[src/rtl/normalizer_pkg.sv]
// Shared types and helpers for the multi-channel frame normalizer.
package normalizer_pkg;

  typedef enum logic [1:0] {
    IDLE  = 2'd0,
    SUM   = 2'd1,
    RECIP = 2'd2,
    OUT   = 2'd3
  } norm_state_t;

  // Clamp a signed value into the range of a w-bit two's complement number.
  function automatic logic signed [63:0] sat_signed(input logic signed [63:0] v,
                                                    input int unsigned w);
    logic signed [63:0] hi;
    logic signed [63:0] lo;
    hi = (64'sd1 <<< (w - 1)) - 64'sd1;
    lo = -(64'sd1 <<< (w - 1));
    if (v > hi) return hi;
    if (v < lo) return lo;
    return v;
  endfunction

endpackage

[src/rtl/norm_recip_div.sv]
// Sequential restoring divider: quotient = floor(2^dividend_exp / divisor), one bit per cycle.
module norm_recip_div
  import normalizer_pkg::*;
#(
  parameter int unsigned W_D = 20,
  parameter int unsigned W_Q = 29,
  parameter int unsigned W_E = $clog2(W_Q)
) (
  input  logic           clk,
  input  logic           reset,
  input  logic           start,
  input  logic [W_E-1:0] dividend_exp,
  input  logic [W_D-1:0] divisor,
  output logic           done,
  output logic [W_Q-1:0] quotient
);

  localparam int unsigned W_C = $clog2(W_Q + 1);

  logic [W_D-1:0] r_rem;
  logic [W_Q-1:0] r_dvd;
  logic [W_D-1:0] r_div;
  logic [W_Q-1:0] r_q;
  logic [W_C-1:0] r_cnt;
  logic           r_run;
  logic           r_done;

  logic [W_Q-1:0] w_dividend;
  logic [W_D-1:0] w_rem_in;
  logic [W_D-1:0] w_d;
  logic [W_D:0]   w_shift;
  logic           w_bit;
  logic           w_ge;
  logic [W_D-1:0] w_rem_nxt;

  // The start cycle performs the first step directly from the ports.
  always_comb begin
    w_dividend = W_Q'(1) << dividend_exp;
    w_rem_in   = start ? '0 : r_rem;
    w_bit      = start ? w_dividend[W_Q-1] : r_dvd[W_Q-1];
    w_d        = start ? divisor : r_div;
    w_shift    = {w_rem_in, w_bit};
    w_ge       = (w_shift >= {1'b0, w_d});
    w_rem_nxt  = w_ge ? W_D'(w_shift - {1'b0, w_d}) : w_shift[W_D-1:0];
  end

  always_ff @(posedge clk) begin
    if (reset) begin
      r_rem  <= '0;
      r_dvd  <= '0;
      r_div  <= '0;
      r_q    <= '0;
      r_cnt  <= '0;
      r_run  <= 1'b0;
      r_done <= 1'b0;
    end else begin
      r_done <= 1'b0;
      if (start) begin
        r_rem <= w_rem_nxt;
        r_dvd <= w_dividend << 1;
        r_div <= divisor;
        r_q   <= W_Q'(w_ge);
        r_cnt <= W_C'(1);
        r_run <= 1'b1;
      end else if (r_run) begin
        r_rem <= w_rem_nxt;
        r_dvd <= r_dvd << 1;
        r_q   <= {r_q[W_Q-2:0], w_ge};
        r_cnt <= r_cnt + W_C'(1);
        if (r_cnt == W_C'(W_Q - 1)) begin
          r_run  <= 1'b0;
          r_done <= 1'b1;
        end
      end
    end
  end

  assign done     = r_done;
  assign quotient = r_q;

endmodule

[src/rtl/normalizer_mc.sv]
// Multi-channel frame normalizer: sums a frame, divides once, streams elem*2^FRAC/total.
// Build option NORMALIZER_ROUND_EN selects round-half-away-from-zero instead of truncation.
module normalizer_mc
  import normalizer_pkg::*;
#(
  parameter int unsigned BW_PSUM = 16,
  parameter int unsigned COL     = 8,
  parameter int unsigned N_CH    = 2,
  parameter int unsigned FRAC    = 8,
  parameter int unsigned W_OUT   = 16
) (
  input  logic                                   clk,
  input  logic                                   reset,
  input  logic                                   s_valid,
  output logic                                   s_ready,
  input  logic [N_CH-1:0][COL-1:0][BW_PSUM-1:0]  s_psum,
  output logic                                   m_valid,
  input  logic                                   m_ready,
  output logic [N_CH-1:0][W_OUT-1:0]             m_data,
  output logic                                   m_last,
  output logic                                   m_zero,
  output logic                                   busy
);

  localparam int unsigned W_SUM = BW_PSUM + $clog2(COL * N_CH);
  localparam int unsigned W_R   = FRAC + W_SUM + 1;
  localparam int unsigned W_CNT = $clog2(COL);
  localparam int unsigned W_EXP = $clog2(W_R);
  localparam int unsigned W_P   = BW_PSUM + W_R;
  localparam int unsigned W_M   = W_P - W_SUM;
`ifdef NORMALIZER_ROUND_EN
  localparam logic [W_P-1:0] RND = W_P'(1) << (W_SUM - 1);
`else
  localparam logic [W_P-1:0] RND = '0;
`endif

  norm_state_t                           r_state;
  logic [N_CH-1:0][COL-1:0][BW_PSUM-1:0] r_rot;
  logic [N_CH-1:0][COL-1:0][BW_PSUM-1:0] w_rot;
  logic signed [W_SUM-1:0]               r_sum;
  logic signed [W_SUM-1:0]               w_add;
  logic signed [W_SUM-1:0]               w_sum_nxt;
  logic [W_SUM-1:0]                      w_abs_sum;
  logic [W_CNT-1:0]                      r_cnt;
  logic                                  r_neg;
  logic                                  r_valid;
  logic                                  r_last;
  logic                                  r_zero;
  logic [N_CH-1:0][W_OUT-1:0]            r_data;
  logic [N_CH-1:0][W_OUT-1:0]            w_beat;
  logic                                  w_sum_last;
  logic                                  w_div_start;
  logic                                  w_div_done;
  logic [W_R-1:0]                        w_recip;

  // Magnitude scaling by the reciprocal, sign restore, then clamp to W_OUT.
  function automatic logic [W_OUT-1:0] f_scale(input logic [BW_PSUM-1:0] e,
                                               input logic [W_R-1:0]     r,
                                               input logic               neg_sum);
    logic [BW_PSUM-1:0] mag_e;
    logic [W_P-1:0]     prod;
    logic [W_M-1:0]     mag;
    logic signed [63:0] val;
    mag_e = e[BW_PSUM-1] ? -e : e;
    prod  = W_P'(mag_e) * W_P'(r) + RND;
    mag   = W_M'(prod >> W_SUM);
    val   = $signed(64'(mag));
    if (e[BW_PSUM-1] ^ neg_sum) val = -val;
    return W_OUT'(sat_signed(val, W_OUT));
  endfunction

  always_comb begin
    w_add  = '0;
    w_rot  = '0;
    w_beat = '0;
    for (int c = 0; c < N_CH; c++) begin
      w_add     = w_add + W_SUM'($signed(r_rot[c][0]));
      w_rot[c]  = {r_rot[c][0], r_rot[c][COL-1:1]};
      w_beat[c] = f_scale(r_rot[c][0], w_recip, r_neg);
    end
    w_sum_nxt   = r_sum + w_add;
    w_abs_sum   = w_sum_nxt[W_SUM-1] ? $unsigned(-w_sum_nxt) : $unsigned(w_sum_nxt);
    w_sum_last  = (r_state == SUM) && (r_cnt == W_CNT'(COL - 1));
    w_div_start = w_sum_last && (w_sum_nxt != '0);
  end

  norm_recip_div #(
    .W_D (W_SUM),
    .W_Q (W_R),
    .W_E (W_EXP)
  ) u_div (
    .clk          (clk),
    .reset        (reset),
    .start        (w_div_start),
    .dividend_exp (W_EXP'(FRAC + W_SUM)),
    .divisor      (w_abs_sum),
    .done         (w_div_done),
    .quotient     (w_recip)
  );

  // Element k sits at rotate position 0; each accepted beat pre-computes the next one.
  always_ff @(posedge clk) begin
    if (reset) begin
      r_state <= IDLE;
      r_rot   <= '0;
      r_sum   <= '0;
      r_cnt   <= '0;
      r_neg   <= 1'b0;
      r_valid <= 1'b0;
      r_last  <= 1'b0;
      r_zero  <= 1'b0;
      r_data  <= '0;
    end else begin
      case (r_state)
        IDLE: begin
          if (s_valid) begin
            r_rot   <= s_psum;
            r_sum   <= '0;
            r_cnt   <= '0;
            r_state <= SUM;
          end
        end
        SUM: begin
          r_sum <= w_sum_nxt;
          r_rot <= w_rot;
          r_cnt <= r_cnt + W_CNT'(1);
          if (w_sum_last) begin
            r_cnt <= '0;
            r_neg <= w_sum_nxt[W_SUM-1];
            if (w_div_start) begin
              r_state <= RECIP;
            end else begin
              r_state <= OUT;
              r_valid <= 1'b1;
              r_zero  <= 1'b1;
              r_last  <= 1'b0;
              r_data  <= '0;
            end
          end
        end
        RECIP: begin
          if (w_div_done) begin
            r_data  <= w_beat;
            r_rot   <= w_rot;
            r_valid <= 1'b1;
            r_last  <= 1'b0;
            r_state <= OUT;
          end
        end
        OUT: begin
          if (m_ready) begin
            if (r_last) begin
              r_valid <= 1'b0;
              r_last  <= 1'b0;
              r_zero  <= 1'b0;
              r_cnt   <= '0;
              r_state <= IDLE;
            end else begin
              r_cnt  <= r_cnt + W_CNT'(1);
              r_last <= (r_cnt == W_CNT'(COL - 2));
              r_data <= r_zero ? '0 : w_beat;
              r_rot  <= w_rot;
            end
          end
        end
        default: r_state <= IDLE;
      endcase
    end
  end

  assign s_ready = (r_state == IDLE) & ~reset;
  assign busy    = (r_state != IDLE);
  assign m_valid = r_valid;
  assign m_last  = r_last;
  assign m_zero  = r_zero;
  assign m_data  = r_data;

endmodule

[config.mk]
export PLATFORM = asap7
export DESIGN_NAME = normalizer_mc
export DESIGN_NICKNAME = d
export VERILOG_FILES = /design/src/rtl/normalizer_pkg.sv /design/src/rtl/norm_recip_div.sv /design/src/rtl/normalizer_mc.sv
export SDC_FILE = /design/constraint.sdc
export NUM_CORES = 2
export LEC_CHECK = 0
export ABC_CLOCK_PERIOD_IN_PS = 2940
export BUFFER_PORTS_ARGS = -buffer_cell BUFx2_ASAP7_75t_R
export CORE_MARGIN = 1
export CORE_UTILIZATION = 23
export CORNER = WC
export CTS_CLUSTER_DIAMETER = 15
export DETAILED_ROUTE_END_ITERATION = 16
export SLEW_MARGIN = 25
export SYNTH_ARGS = -nofsm -noshare
export SYNTH_HDL_FRONTEND = slang
export SYNTH_SLANG_ARGS = --single-unit
export TNS_END_PERCENT = 5
[constraint.sdc]
# times in ps, capacitances in fF
create_clock -name clk -period 2940 [get_ports clk]
set_clock_uncertainty 20 [all_clocks]
set_input_delay 735 -clock clk [delete_from_list [all_inputs] [get_ports clk]]
set_output_delay 735 -clock clk [all_outputs]
set_load 3 [all_outputs]
# After elaboration in Yosys (flattened, before gate mapping)

Cells that the tools add are included.

Add/sub/neg operators: 10
Multiply operators: 2
Div/mod/pow operators: 0
Magnitude comparators: 5
Equality and inequality tests: 13
Shifts and indexed selects: 0
Mux-type cells: 72
Bitwise logic cells: 5
Reductions and logical operators: 21

Operators by type and width:

| operator               | number |
|---|---|
| $mux W256              | 4 |
| $pmux W256 S4          | 1 |
| $mux W32               | 6 |
| $mux W16               | 10 |
| $mux W20               | 7 |
| $gt A64 B16 Y1 const B | 2 |
| $lt A64 B16 Y1 const B | 2 |
| $mux W64               | 2 |
| $neg A25 Y64           | 2 |
| $pmux W32 S3           | 1 |
| $mul A16 B29 Y45       | 2 |
| $pmux W20 S2           | 1 |
| $neg A16 Y16           | 2 |
| $mux W1                | 26 |
| $ge A21 B20 Y1         | 1 |
| $add A20 B17 Y20       | 1 |
| $neg A20 Y20           | 1 |
| $reduce_bool A20 Y1    | 1 |
| $sub A20 B20 Y20       | 1 |
| $add A16 B16 Y17       | 1 |
| $reduce_and A5 Y1      | 3 |
| $mux W3                | 4 |
| $ne A2 B2 Y1 const B   | 6 |
| $reduce_and A6 Y1      | 2 |
| 24 further kinds       | 39 |

Flip-flop bits (word level): 393
Bits in latches: 0
Bits in writable memories: 0
Bits in read-only memories: 0
Bits of input ports: 260
Logic and storage cells: 161
Memories kept: 0

# Logic depth before layout (Yosys ltp)

Word-level depth: 14
Gate-level depth with buffers: 42

# Hierarchy

Synthesis repeated with hierarchy kept, for this count alone.

Cell total of the unflattened synthesis: 6894
Area, all modules: 795.004 µm²

Modules (own cells, without submodules):

| module         | instances | cells an instance | area each (µm²) | seq. area each (µm²) |
|---|---|---|---|---|
| normalizer_mc  | 1         | 6106              | 696.953         | 92.437 |
| norm_recip_div | 1         | 788               | 98.050          | 30.326 |

# Least setup slack after synthesis

Ideal clock, no wire load.

Path type: reg2reg
Start: register r_rot[1] (netlist name)
End: register r_data, in the netlist m_data[10]
Setup time: 29.9 ps
Data arrival time: 2051.9 ps
Required time: 2890.1 ps
Slack: 838.2 ps
Stages on the path, launching flop included: 40
Buffers on the path: 3
Period minus slack after synthesis: 2101.8 ps
Cell sequence: DFFHQNx1 BUFx2 AND5x1 AND5x1 AND5x1 NOR2x1 XNOR2x2 BUFx2 OA22x2 OR3x1 INVx1 NOR2x1 FAx1 INVx1 FAx1 INVx1 FAx1 INVx1 (+4 left out) AND4x1 AND2x2 NAND2x1 OR3x1 AO21x1 AOI21x1 OR4x1 AND4x1 AND5x2 AND5x2 AND4x1 XOR2x2 OA31x2 OA31x2 BUFx3 OR3x1 AO21x1 AOI21x1

Cells in the longest elaborated chain, start to end: 14
Elaborated cells on any way between the ends: 24
Classes of those cells: add/sub: 4; mul: 1; order compare: 2; eq/ne: 1; mux: 13; reduce/logical: 3

RTL lines:

| item                     | line                 | source |
|---|---|---|
| start: declaration       | normalizer_mc.sv:38  | `logic [N_CH-1:0][COL-1:0][BW_PSUM-1:0] r_rot;` |
| start signal: assignment | normalizer_mc.sv:117 | `r_rot <= s_psum;` |
| start signal: assignment | normalizer_mc.sv:125 | `r_rot <= w_rot;` |
| start signal: assignment | normalizer_mc.sv:144 | `r_rot <= w_rot;` |
| $neg A16 Y16             | normalizer_mc.sv:64  | `mag_e = e[BW_PSUM-1] ? -e : e;` |
| $mux W16                 | normalizer_mc.sv:64  |  |
| $mul A16 B29 Y45         | normalizer_mc.sv:65  | `prod = W_P'(mag_e) * W_P'(r) + RND;` |
| $neg A25 Y64             | normalizer_mc.sv:68  | `if (e[BW_PSUM-1] ^ neg_sum) val = -val;` |
| $mux W64                 | normalizer_mc.sv:68  |  |
| $lt A64 B16 Y1           | normalizer_pkg.sv:19 | `if (v < lo) return lo;` |
| $mux W1 (2 in series)    | normalizer_pkg.sv:19 |  |
| $mux W16                 | normalizer_pkg.sv:20 | `return v;` |
| $mux W16                 | normalizer_pkg.sv:19 |  |
| $mux W32                 | normalizer_mc.sv:161 | `r_data <= r_zero ? '0 : w_beat;` |
| $mux W32                 | normalizer_mc.sv:152 | `if (r_last) begin` |
| $mux W32                 | normalizer_mc.sv:151 | `if (m_ready) begin` |
| $pmux W32 S3             | normalizer_mc.sv:114 | `case (r_state)` |
| end signal: assignment   | normalizer_mc.sv:143 | `r_data <= w_beat;` |
| end signal: assignment   | normalizer_mc.sv:161 |  |
| end: declaration         | normalizer_mc.sv:49  | `logic [N_CH-1:0][W_OUT-1:0] r_data;` |

Several ways; a longest one is shown, not always the timed one. The select of a mux whose other input is x is not followed.
A chain may end at the register's enable or synchronous reset.

# Worst setup path after layout

Start: register r_rot[0] (netlist name)
End: register r_data, in the netlist m_data[6]

The elaborated chain is that of the path after synthesis.

==> run summary <==
STATUS
---------------------------------------------------------------------------------
Status                                                               complete, no violations

GRT
---------------------------------------------------------------------------------
Grt ovf                                                                         0
Via count of the first global-routing pass                                  51.5k
Global Route Usage Sum                                                      6.22%
Largest net degree at the start of global routing                             118
Wire length of the first global-routing pass                            28,600 um

SETUP PATH
---------------------------------------------------------------------------------
Crit path DAT                                                             2387 ps
Startpoint of the worst-slack reg-to-reg timing path                     r_rot[0]
Largest fanout on the critical path                                            27
Setup CP Type                                                        flip-flop to flip-flop
Reg2reg path depth                                                             36
Type of origin of the critical path                                     flip-flop
Capturing element type of the critical path                             flip-flop
Endpoint of the most critical register-to-register path                 m_data[6]
CP max stage cell                                                    DFFHQNx2_ASAP7_75t_R
Reg2Reg Setup Slack                                                        628 ps
Largest incremental delay on the critical path                             154 ps
Worst Path Required                                                       3015 ps

FINISH
---------------------------------------------------------------------------------
Antenna Cells                                                                   0
Fraction of the core area covered by cells at the end of the flow           24.2%
Final #Nets                                                                 7,654
Seq. cell area                                                          115 sq um
Area overhead of the layout relative to synthesis                           4.98%
Share of post-route cells with drive strength above 1                       29.0%
Combined area of the multi-input logic cells                            549 sq um
Number of filler cells placed in the layout                                 14.0k

STA
---------------------------------------------------------------------------------
Final min period                                                          2312 ps
Fraction of the cycle the final worst path needs                            78.6%
Final-report hold violation count                                               0
Fin Setup TNS                                                                0 ps
Max-slew violation count                                                        0
Tightest slew margin relative to the limit                                  22.5%
Final setup viols                                                               0
Worst-Margin Slew                                                          248 ps
Max Freq                                                                0.433 GHz
RSZ-0062 raised after global routing                                           no

SYNTHESIS
---------------------------------------------------------------------------------
Ys Warns                                                                        1
Ys async rst share                                                             0%
Most used DFF post-synth                                             DFFHQNx1_ASAP7_75t_R
Syn Inst Count                                                              6,703
Netlist cell types                                                             44
Synthesis-stage register bit count                                            393
Sequential-to-total area share from yosys stat                              15.0%
Area of the mapped netlist                                              765 sq um
Net Count, Synth                                                            7,668
Syn avg cell area                                                     0.114 sq um

WORST HOLD PATH
---------------------------------------------------------------------------------
Worst hold-check path type                                           flip-flop to flip-flop
Hold-critical path depth                                                        1
Sink of the worst hold path                                            r_rot[197]
Worst min-delay path startpoint                                        r_rot[197]

CTS
---------------------------------------------------------------------------------
Source-to-sink clock delay at the later pin of the worst-skew pair         125 ps
Max clock buf depth                                                             3
TritonCTS clock tree                                                         done
Post-CTS Resized                                                                0
Root buf cell                                                        BUFx16f_ASAP7_75t_R
Number of levels the H-tree was split into                                      1
Hold-fix buffers at CTS                                                         0
Postcts setup bufs                                                              0
Inserted Clock Buffers                                                         25
Register clock-pin slew on the reported worst setup and hold paths          24 ps
Number of clock sinks seen by CTS                                             393

DETAILED ROUTING
---------------------------------------------------------------------------------
Detailed-routing iteration count for the pre-antenna-repair pass                4
Drt first-iter violations                                                   1,322
Final routed wire length divided by cell count                            2.55 um
Routed length on M2                                                       6820 um
Post-route antenna net violation count                                          0
Number of vias in the routed layout                                         54.2k
Wire length reported by the detailed router                             18,700 um
Sum of M4 wire segment lengths after detailed routing                     1910 um
DRC viols                                                                       0
Via density per instance                                                     7.37
M3 routed WL                                                              9670 um

POWER AND IR DROP
---------------------------------------------------------------------------------
Sequential group share of total power                                       34.8%
Pint                                                                   0.000275 W
Net Switching                                                          0.000149 W
Power Dens Cells                                                      541 nW/um^2
Part of the power in the clock network                                      30.1%
Worst supply voltage drop on vdd                                         0.498 mV
Pleak                                                                   10,400 nW
Switching Share                                                             34.2%
Proportion of power drawn by combinational gates                            35.1%

DIE
---------------------------------------------------------------------------------
Die width                                                                 59.7 um
Io pins                                                                       297
Die footprint                                                          3560 sq um
Floorplan row count                                                           213
Initial cell density of the core                                            23.1%
Height of the chip                                                        59.7 um
Area of the placeable core                                             3310 sq um

PLACEMENT
---------------------------------------------------------------------------------
Detailed placement HPWL                                                 15,000 um
Count of buffers from port buffering                                          296
GP Congestion                                                               0.586

FLOW RUN
---------------------------------------------------------------------------------
Max Cap Violations                                                              0

[state kept, by name, summed over array words and instances, names as in the netlist, 2 cells and up]
signal,flops
m_data,32
r_state,2
u_div.r_div,20
r_rot,256
u_div.quotient,29
u_div.r_rem,20
r_sum,20
u_div.r_cnt,5
r_cnt,3
[worst max path at each step]
stage,start,endpoint,slack [ps],cells after the start
3_5_place_dp,r_rot[0],m_data[6],625,36
3_3_place_gp,r_rot[0],m_data[3],605,36
4_1_cts,r_rot[0],m_data[6],620,36
5_1_grt,r_rot[0],m_data[15],536,36
2_1_floorplan,r_rot[1],m_data[10],838,39
6_report,r_rot[0],m_data[6],628,36
[critical path, delay by kind of cell, from the launching register on]
family                   cells  cell delay [ps]
flip-flops                   1              154
buffers and inverters        5              155
adder cells (fa/ha/maj)      5              407
AO/OA/AOI/OAI                7              300
XOR/XNOR                     3              229
AND/OR/NAND/NOR             16              998
[layout make-up]
cell class	count	area share, %
Multi-Input combinational cell	4347	68.5
Sequential cell	393	14.3
Inverter	1486	8.11
Clock buffer	35	1.57
Clock inverter	11	0.263
Timing Repair Buffer	436	4.92
Tap cell	641	2.33
[metal layers]
metal | track usage (%) | up-vias | share of wire [%]
M1 | - | 19400 | -
M2 | 14.3 | 31500 | 36
M3 | 13.4 | 2985 | 52
M4 | 1.59 | 236 | 10
M5 | 0.737 | 6 | 1.9
M6 | 0 | 2 | 0
M7 | 0 | - | 0
[per-stage QoR]
step	std cells	cell area, sq um	setup slack [ps]	hold WS, ps	power [W]
after floorplan	6703	765	838	61.0	0.000278
after global placement	7252	777	605	63.4	0.000296
after detailed placement	7267	780	625	63.2	0.000299
after CTS	7313	795	620	64.9	0.000427
after global routing	7349	803	536	66.4	0.000446
final	7349	803	628	64.1	0.000434
[kinds of logic after synthesis]
logic type               share of synthesized area, %
buffers and inverters                            13.1
AND/OR/NAND/NOR                                  22.2
AO/OA/AOI/OAI                                    20.9
adder cells (fa/ha/maj)                          20.8
flip-flops                                       15.0
XOR/XNOR                                         7.96
[power by group through the flow]
stage / clock network (W) / logic (W) / registers, W
after global placement: 0 / 0.000141 / 0.000155
final: 0.000131 / 0.000152 / 0.000151
after global routing: 0.000136 / 0.000158 / 0.000152
after CTS: 0.000132 / 0.000145 / 0.000151
after detailed placement: 0 / 0.000144 / 0.000155
after floorplan: 0 / 0.000127 / 0.000151
[cell usage after synthesis (2+ instances only)]
cell	n	area share (%)
OR4x1_ASAP7_75t_R	40	0.53
OA211x2_ASAP7_75t_R	335	5.1
AND3x1_ASAP7_75t_R	135	1.5
AOI22x1_ASAP7_75t_R	11	0.21
AO32x1_ASAP7_75t_R	9	0.14
BUFx3_ASAP7_75t_R	11	0.13
INVx1_ASAP7_75t_R	1486	8.5
XOR2x2_ASAP7_75t_R	144	3.0
OAI21x1_ASAP7_75t_R	46	0.70
AND5x2_ASAP7_75t_R	2	0.076
AO31x2_ASAP7_75t_R	6	0.18
DFFHQNx1_ASAP7_75t_R	393	15
AO221x1_ASAP7_75t_R	10	0.19
OA221x2_ASAP7_75t_R	2	0.061
AO22x1_ASAP7_75t_R	8	0.14
MAJx2_ASAP7_75t_R	116	2.0
AND4x1_ASAP7_75t_R	21	0.28
OR5x1_ASAP7_75t_R	5	0.076
OA21x2_ASAP7_75t_R	178	2.4
XNOR2x2_ASAP7_75t_R	232	4.9
AO21x1_ASAP7_75t_R	180	2.1
AND5x1_ASAP7_75t_R	12	0.18
OA222x2_ASAP7_75t_R	11	0.25
AOI21x1_ASAP7_75t_R	60	0.92
NAND2x1_ASAP7_75t_R	420	4.8
OR2x2_ASAP7_75t_R	137	1.6
OA31x2_ASAP7_75t_R	10	0.29
NAND3x1_ASAP7_75t_R	4	0.084
FAx1_ASAP7_75t_R	705	19
AO211x2_ASAP7_75t_R	9	0.27
AOI211x1_ASAP7_75t_R	274	6.3
NOR3x1_ASAP7_75t_R	9	0.19
NOR2x1_ASAP7_75t_R	766	8.8
OR3x1_ASAP7_75t_R	175	2.0
OA22x2_ASAP7_75t_R	62	1.2
AND2x2_ASAP7_75t_R	179	2.0
BUFx6f_ASAP7_75t_R	7	0.13
XNOR2x1_ASAP7_75t_R	3	0.069
OAI22x1_ASAP7_75t_R	27	0.51
BUFx2_ASAP7_75t_R	459	4.4
[cells in the final DEF (no fill, tap or decap), drive strengths merged, types with 8 or more instances in the layout]
master / instances
OR2: 137
AO32: 9
OA222: 11
OAI22: 27
NOR2: 766
MAJ: 116
OA31: 10
NAND2: 420
OA22: 62
AOI22: 11
AND4: 21
DFFHQN: 393
BUF: 471
OA211: 335
XOR2: 144
OAI21: 46
AND5: 14
FA: 705
INV: 1494
AOI211: 274
XNOR2: 235
AND3: 135
AO22: 8
OA21: 178
AO21: 181
AO211: 9
NOR3: 9
AO221: 10
AND2: 179
AOI21: 60
OR4: 40
OR3: 175
(Power assumes the default switching activity.)
